==> config.mk <==
export PLATFORM = ihp-sg13g2
export DESIGN_NAME = ps2_scan_rx
export DESIGN_NICKNAME = d
export VERILOG_FILES = /design/src/rtl/ps2_scan_rx.sv
export SDC_FILE = /design/constraint.sdc
export NUM_CORES = 1
export LEC_CHECK = 0
export BUFFER_PORTS_ARGS = -buffer_cell sg13g2_buf_4
export CORE_ASPECT_RATIO = 1.25
export CORE_MARGIN = 20
export CORE_UTILIZATION = 50
export CTS_BUF_LIST = sg13g2_buf_4 sg13g2_buf_8 sg13g2_buf_16
export CTS_CLUSTER_DIAMETER = 60
export DETAILED_ROUTE_END_ITERATION = 16
export HOLD_SLACK_MARGIN = 0.02
export PLACE_DENSITY = 0.77
export SLEW_MARGIN = 20
export SYNTH_ARGS = -nofsm -noshare
export SYNTH_HDL_FRONTEND = slang
export SYNTH_SLANG_ARGS = --single-unit
==> constraint.sdc <==
create_clock -name clk -period 1.75 [get_ports clk]
set_clock_uncertainty 0.15 [all_clocks]
set_input_delay 0.175 -clock clk [delete_from_list [all_inputs] [get_ports clk]]
set_output_delay 0.175 -clock clk [all_outputs]
set_load 0.1 [all_outputs]
==> src/rtl/ps2_scan_rx.sv <==
// PS/2 keyboard receiver: it synchronizes and glitch-filters the PS/2 clock, then deframes
// 11-bit frames and decodes the F0 (release) and E0 (extended) prefixes into qualifier flags.
module ps2_scan_rx #(
    parameter int unsigned FILTER_LEN     = 4,
    parameter int unsigned TIMEOUT_CYCLES = 50000
) (
    input  logic       clk,
    input  logic       reset,
    input  logic       ps2_clk,
    input  logic       ps2_data,
    output logic [7:0] scan_code,
    output logic       code_valid,
    output logic       key_release,
    output logic       extended,
    output logic       frame_err
);

    localparam int unsigned FW = $clog2(FILTER_LEN + 1);
    localparam int unsigned WW = $clog2(TIMEOUT_CYCLES + 1);
    localparam logic [FW-1:0] FiltLast = FW'(FILTER_LEN - 1);
    localparam logic [WW-1:0] WdMax    = WW'(TIMEOUT_CYCLES);

    typedef enum logic [1:0] {StIdle, StData, StParity, StStop} state_e;

    logic [1:0]    clk_sync_q, data_sync_q;
    logic [FW-1:0] filt_cnt_q;
    logic          filt_clk_q, filt_prev_q;
    logic          fall, data_s;

    state_e        state_q, state_d;
    logic [2:0]    bit_cnt_q, bit_cnt_d;
    logic [7:0]    shift_q, shift_d;
    logic          parity_q, parity_d;
    logic [WW-1:0] wd_q, wd_d;
    logic          rel_q, rel_d, ext_q, ext_d;
    logic [7:0]    scan_code_q, scan_code_d;
    logic          code_valid_q, code_valid_d;
    logic          key_release_q, key_release_d;
    logic          extended_q, extended_d;
    logic          frame_err_q, frame_err_d;

    assign data_s = data_sync_q[1];
    assign fall   = filt_prev_q & ~filt_clk_q;

    // Synchronizers and the stability filter idle high, matching an idle PS/2 bus.
    always_ff @(posedge clk) begin
        if (reset) begin
            clk_sync_q  <= 2'b11;
            data_sync_q <= 2'b11;
            filt_cnt_q  <= '0;
            filt_clk_q  <= 1'b1;
            filt_prev_q <= 1'b1;
        end else begin
            clk_sync_q  <= {clk_sync_q[0], ps2_clk};
            data_sync_q <= {data_sync_q[0], ps2_data};
            filt_prev_q <= filt_clk_q;
            if (clk_sync_q[1] != filt_clk_q) begin
                if (filt_cnt_q == FiltLast) begin
                    filt_clk_q <= clk_sync_q[1];
                    filt_cnt_q <= '0;
                end else begin
                    filt_cnt_q <= filt_cnt_q + 1'b1;
                end
            end else begin
                filt_cnt_q <= '0;
            end
        end
    end

    always_ff @(posedge clk) begin
        if (reset) begin
            state_q       <= StIdle;
            bit_cnt_q     <= '0;
            shift_q       <= '0;
            parity_q      <= 1'b0;
            wd_q          <= '0;
            rel_q         <= 1'b0;
            ext_q         <= 1'b0;
            scan_code_q   <= '0;
            code_valid_q  <= 1'b0;
            key_release_q <= 1'b0;
            extended_q    <= 1'b0;
            frame_err_q   <= 1'b0;
        end else begin
            state_q       <= state_d;
            bit_cnt_q     <= bit_cnt_d;
            shift_q       <= shift_d;
            parity_q      <= parity_d;
            wd_q          <= wd_d;
            rel_q         <= rel_d;
            ext_q         <= ext_d;
            scan_code_q   <= scan_code_d;
            code_valid_q  <= code_valid_d;
            key_release_q <= key_release_d;
            extended_q    <= extended_d;
            frame_err_q   <= frame_err_d;
        end
    end

    always_comb begin
        state_d       = state_q;
        bit_cnt_d     = bit_cnt_q;
        shift_d       = shift_q;
        parity_d      = parity_q;
        wd_d          = wd_q;
        rel_d         = rel_q;
        ext_d         = ext_q;
        scan_code_d   = scan_code_q;
        code_valid_d  = 1'b0;
        key_release_d = 1'b0;
        extended_d    = 1'b0;
        frame_err_d   = 1'b0;

        // Watchdog only runs inside a frame and saturates at its limit.
        if (state_q == StIdle || fall) begin
            wd_d = '0;
        end else if (wd_q != WdMax) begin
            wd_d = wd_q + 1'b1;
        end

        unique case (state_q)
            StIdle: begin
                if (fall && !data_s) begin
                    state_d   = StData;
                    bit_cnt_d = '0;
                end
            end
            StData: begin
                if (fall) begin
                    shift_d   = {data_s, shift_q[7:1]};
                    bit_cnt_d = bit_cnt_q + 1'b1;
                    if (bit_cnt_q == 3'd7) state_d = StParity;
                end
            end
            StParity: begin
                if (fall) begin
                    parity_d = data_s;
                    state_d  = StStop;
                end
            end
            StStop: begin
                if (fall) begin
                    state_d = StIdle;
                    if (data_s && (^{shift_q, parity_q})) begin
                        if (shift_q == 8'hF0) begin
                            rel_d = 1'b1;
                        end else if (shift_q == 8'hE0) begin
                            ext_d = 1'b1;
                        end else begin
                            scan_code_d   = shift_q;
                            code_valid_d  = 1'b1;
                            key_release_d = rel_q;
                            extended_d    = ext_q;
                            rel_d         = 1'b0;
                            ext_d         = 1'b0;
                        end
                    end else begin
                        frame_err_d = 1'b1;
                        rel_d       = 1'b0;
                        ext_d       = 1'b0;
                    end
                end
            end
            default: state_d = StIdle;
        endcase

        if (state_q != StIdle && !fall && wd_q == WdMax) begin
            state_d     = StIdle;
            frame_err_d = 1'b1;
            rel_d       = 1'b0;
            ext_d       = 1'b0;
        end
    end

    assign scan_code   = scan_code_q;
    assign code_valid  = code_valid_q;
    assign key_release = key_release_q;
    assign extended    = extended_q;
    assign frame_err   = frame_err_q;

endmodule

### After elaboration in Yosys (flattened, before gate mapping)

Index checks and enable logic that the tools add are counted.

| word-level totals | value |
|---|---|
| register bits | 53 |
| latch bits | 0 |
| bits in writable memories | 0 |
| ROM bits | 0 |
| input bits | 4 |
| output and inout port bits | 12 |
| logic and storage cells | 89 |
| memories kept | 0 |

| cells by class | value |
|---|---|
| add/sub/neg operators | 3 |
| multipliers | 0 |
| div/mod/pow operators | 0 |
| $lt $le $gt $ge | 0 |
| equal/unequal tests | 17 |
| shift-type cells | 0 |
| mux-type cells | 20 |
| bitwise operators | 8 |
| reductions and logical operators | 24 |

Operators by type and width:

| kind | count |
|---|---|
| $add A16 B1 Y16 const B | 1 |
| $eq A16 B16 Y1 const B | 1 |
| $eq A8 B8 Y1 const B | 2 |
| $ne A16 B16 Y1 const B | 1 |
| $mux W1 | 11 |
| $mux W2 | 5 |
| $ne A2 B2 Y1 const B | 5 |
| $reduce_and A5 Y1 | 2 |
| $reduce_and A3 Y1 | 3 |
| $reduce_xor A9 Y1 | 1 |
| $pmux W2 S4 | 1 |
| $not A1 Y1 | 7 |
| $add A3 B1 Y3 const B | 2 |
| $mux W3 | 2 |
| $pmux W3 S2 | 1 |
| $reduce_and A2 Y1 | 3 |
| $reduce_or A6 Y1 | 1 |
| $reduce_or A5 Y1 | 1 |
| $eq A2 B2 Y1 const B | 2 |
| $logic_and A1 B1 Y1 | 4 |
| $reduce_bool A2 Y1 | 2 |
| $reduce_or A2 Y1 | 2 |
| $eq A3 B2 Y1 const B | 1 |
| $eq A3 B3 Y1 const B | 1 |
| 9 further kinds | 10 |

### Longest topological paths before layout

| depth | value |
|---|---|
| word-level depth | 6 |
| gate-level depth with buffers | 8 |
| gate-level depth less buffers | 6 |

### Worst setup path after synthesis

No wires, ideal clock.

| path | value |
|---|---|
| kind | reg2reg |
| from | reg shift_q[4] |
| to | reg scan_code_q[0] (netlist: scan_code[0]) |
| data arrival time | 1.052 ns |
| path slack | 0.424 ns |
| cell stages (with the launch flop) | 8 |
| clock period less this slack | 1.326 ns |
| cells stage by stage | dfrbpq_1 > xnor2_1 > xnor2_1 > xnor2_1 > mux2_1 > buf_8 > mux2_1 > nor2b_1 |

| on the way | value |
|---|---|
| word-level cells in the longest chain between the ends | 3 |

RTL lines:

| element | line | source |
|---|---|---|
| from (decl) | 32 | `logic [7:0] shift_q, shift_d;` |
| from (signal assigned) | 87 | `shift_q <= shift_d;` |
| $eq A8 B8 Y1, or another cell as far along | 147 | `end else if (shift_q == 8'hE0) begin` |
| $not A1 Y1 (no source line) / $logic_and A1 B1 Y1 (equally long branches) | n/a |  |
| $reduce_and A5 Y1 (no source line) (*) | n/a |  |
| to (signal assigned) | 92 | `scan_code_q <= scan_code_d;` |
| to (decl) | 36 | `logic [7:0] scan_code_q, scan_code_d;` |

Every way passes the cells marked *; elsewhere a longest branch is shown, timed or not.
A chain may end at the register's enable or synchronous reset.

### Worst setup path in the final report

| path | value |
|---|---|
| from | reg shift_q[3] |
| to | reg scan_code_q[2] (netlist: scan_code[2]) |

The elaborated chain is that of the path after synthesis.

==> flow_summary.yaml <==
sta:
  relSlewSlack_pct: 90.1
  setup_ws_ps: 176
  max_freq_mhz: 635
  hold_slack_ps: 68.9
  drv_fanout: 0
  tightest_slew_ps: 249
  rsz0062_at_grt: "no"
  setup_viol: 0
  fin_crit_sh_pct: 89.9
  min_period_ps: 1570
  hold_viol_final: 0
  drv_slew: 0
  final.setup.tns_ps: 0
synth:
  synth_comb_area_leader: "simple AND/OR/NAND/NOR gates"
  yosysSeqAreaShare_pct: 57.4
  yosysTopAreaCell: "dfrbpq_1"
  yosys_most_used_dff: "dfrbpq_1"
  yosys-top-cells-area: "dfrbpq_1 (57%), xnor2_1 (6.4%), nand2_1 (4.7%)"
  synth_cell_types: 29
  synth_warnings: 1
  synth-compound-area-share_pct: 4.17
  yosys.area_share.simple_pct: 22.4
  netlist_area_um2: 4520
  syn_inst: 245
  ys_ff_latch: 53
  synth-xor-area-share_pct: 8.03
  syn_area_per_cell_um2: 18.4
  synthMuxAreaShare_pct: 4.42
  synth_top_area_share_pct: 57.4
layout:
  final_nets: 331
  drive_gt1_share_pct: 8.23
  post-route-util_pct: 61.2
  postLayoutCellArea_um2: 5270
  area_delta_synth_final_pct: 16.7
  fillers: 461
  finalNonFillerCells: 328
  num_antenna_cells: 0
  final_cell_mix: "dfrbpq_1 (53), tiehi (53), nand2_1 (29)"
worst_setup_path:
  cp_max_fo: 6
  ff2ff_path_depth: 7
  critical_path.n_buffers_inverters: 1
  cp.arrival_ps: 1540
  startpoint_type: "register"
  crit_top_cell: "xnor2_1"
  max_stage_delay_ps: 270
  slowest_stage: "mux2_1"
  path_depth: 7
  path_delay_family: "multiplexers"
  critPathRequiredTime_ps: 1710
  crit_type: "register to register"
  critical_path.cell_chain: "xnor2_1 > xnor2_1 > xnor2_1 > mux2_1 > buf_1 > mux2_1 > nor2b_1"
  endpoint_kind: "register"
detailed_routing:
  wl_um: 6040
  drtIter0Drc: 103
  drcViolationCount: 0
  via_per_inst: 5.08
  firstDrtPassIters: 4
  wl_per_cell_um: 18.4
  vias: 1666
  antenna_left: 0
floorplan:
  floorplan.initialDensity_pct: 52.4
  fp-row-count: 27
  io_pins: 16
  n_tap_cell: 0
  die_w_um: 125
  die_y_um: 146
  core_area_um2: 8620
  die-area_um2: 18300
cts:
  clk_latency_ps: 230
  cts.sinks: 53
  cts_setup_buffers: 0
  htree_levels: 3
  cts_tree: "done"
  postCtsResizedCells: 0
  cts_buffers: 9
  postCtsHoldBufs: 2
  cts.clk_slew.worst_paths_ps: 50
  clockBufferDepth: 2
  cts_root_buffer: "buf_4"
hold_path:
  hold_class: "input pin to register"
  hold_depth: 3
power_and_ir_drop:
  power_mw: 2.09
  power_density_nw_per_um2: 396
  power.leakage_nw: 228
  ir_drop_v: 0.00321
global_routing:
  grt_pass1_wl_um: 10200
  antenna_found_initial: 0
  grt_use_total_pct: 4.93
  grt_pass1_vias: 1757
  grt_max_degree: 9
  grt_overflow: 0
placement:
  place_area_um2: 5090
  port_buffers: 15
  dpl.cell_count: 314
  place_ws_ps: 186
  hpwl_um: 4660
  gp_congestion: 0.471
outcome:
  outcome: "completed"
job:
  drv_cap: 0
flip-flops by register name, indices dropped and copies added (netlist names), 2 cells and up:
register,cells
scan_code,8
clk_sync_q,2
state_q,2
filt_cnt_q,3
wd_q,16
bit_cnt_q,3
data_sync_q,2
shift_q,8
cells by family (layout without fill, tap and decap cells):
| logic type | after synthesis | in the layout |
|---|---|---|
| other | 1 | 53 |
| buffers and inverters | 19 | 50 |
| XOR/XNOR | 25 | 25 |
| AND/OR/NAND/NOR | 116 | 116 |
| flip-flops | 53 | 53 |
| AO/OA/AOI/OAI | 20 | 20 |
| multiplexers | 11 | 11 |
synthesized netlist by cell type (all sizes together) (2+ instances only):
library cell	number
dfrbpq	53
nand2	29
nor2	25
xnor2	20
a21oi	15
nor2b	12
mux2	11
inv	10
buf	9
nor3	8
or2	8
nand2b	7
nand3	7
and2	5
nand4	5
xor2	5
nor4	4
and3	3
o21ai	3
and4	2
where the power goes:
part           switching, mW  internal (mW)
Combinational         0.0224         0.0104
Sequential           0.00189           1.62
Clock                  0.240          0.194
worst paths after layout:
| kind | start | endpoint | slack, ps |
|---|---|---|---|
| max | shift_q[3]$_SDFFE_PP0P_ | scan_code[2]$_SDFFE_PP0P_ | 180 |
| max reg2reg | shift_q[3]$_SDFFE_PP0P_ | scan_code[2]$_SDFFE_PP0P_ | 180 |
| min | reset | scan_code[0]$_SDFFE_PP0P_ | 70 |
| min reg2reg | ext_q$_SDFFE_PP0P_ | extended$_SDFF_PP0_ | 120 |
metal layers:
| layer | wire length, um | GRT usage (%) | vias to the layer above |
|---|---|---|---|
| Metal3 | 2350 | 7.01 | 12 |
| Metal1 | - | - | 962 |
| Metal2 | 3650 | 13.5 | 692 |
| Metal4 | 47 | 0 | 0 |
| Metal5 | 0 | 0 | - |
tightest hold or removal path: cells and delay by family:
kind / cells / cell delay, ps
buffers and inverters: 2 / 200
AND/OR/NAND/NOR: 1 / 50
area by class of cell:
cell class,instances,area [um2],share of cell area (%)
Sequential cell,53,2600,49.2
Multi-Input combinational cell,172,1760,33.4
Tie cell,53,385,7.29
Timing Repair Buffer,28,330,6.26
Clock buffer,9,131,2.48
Inverter,10,54.4,1.03
Clock inverter,3,16.3,0.310
Note: power is estimated with default switching activity, not from simulation.
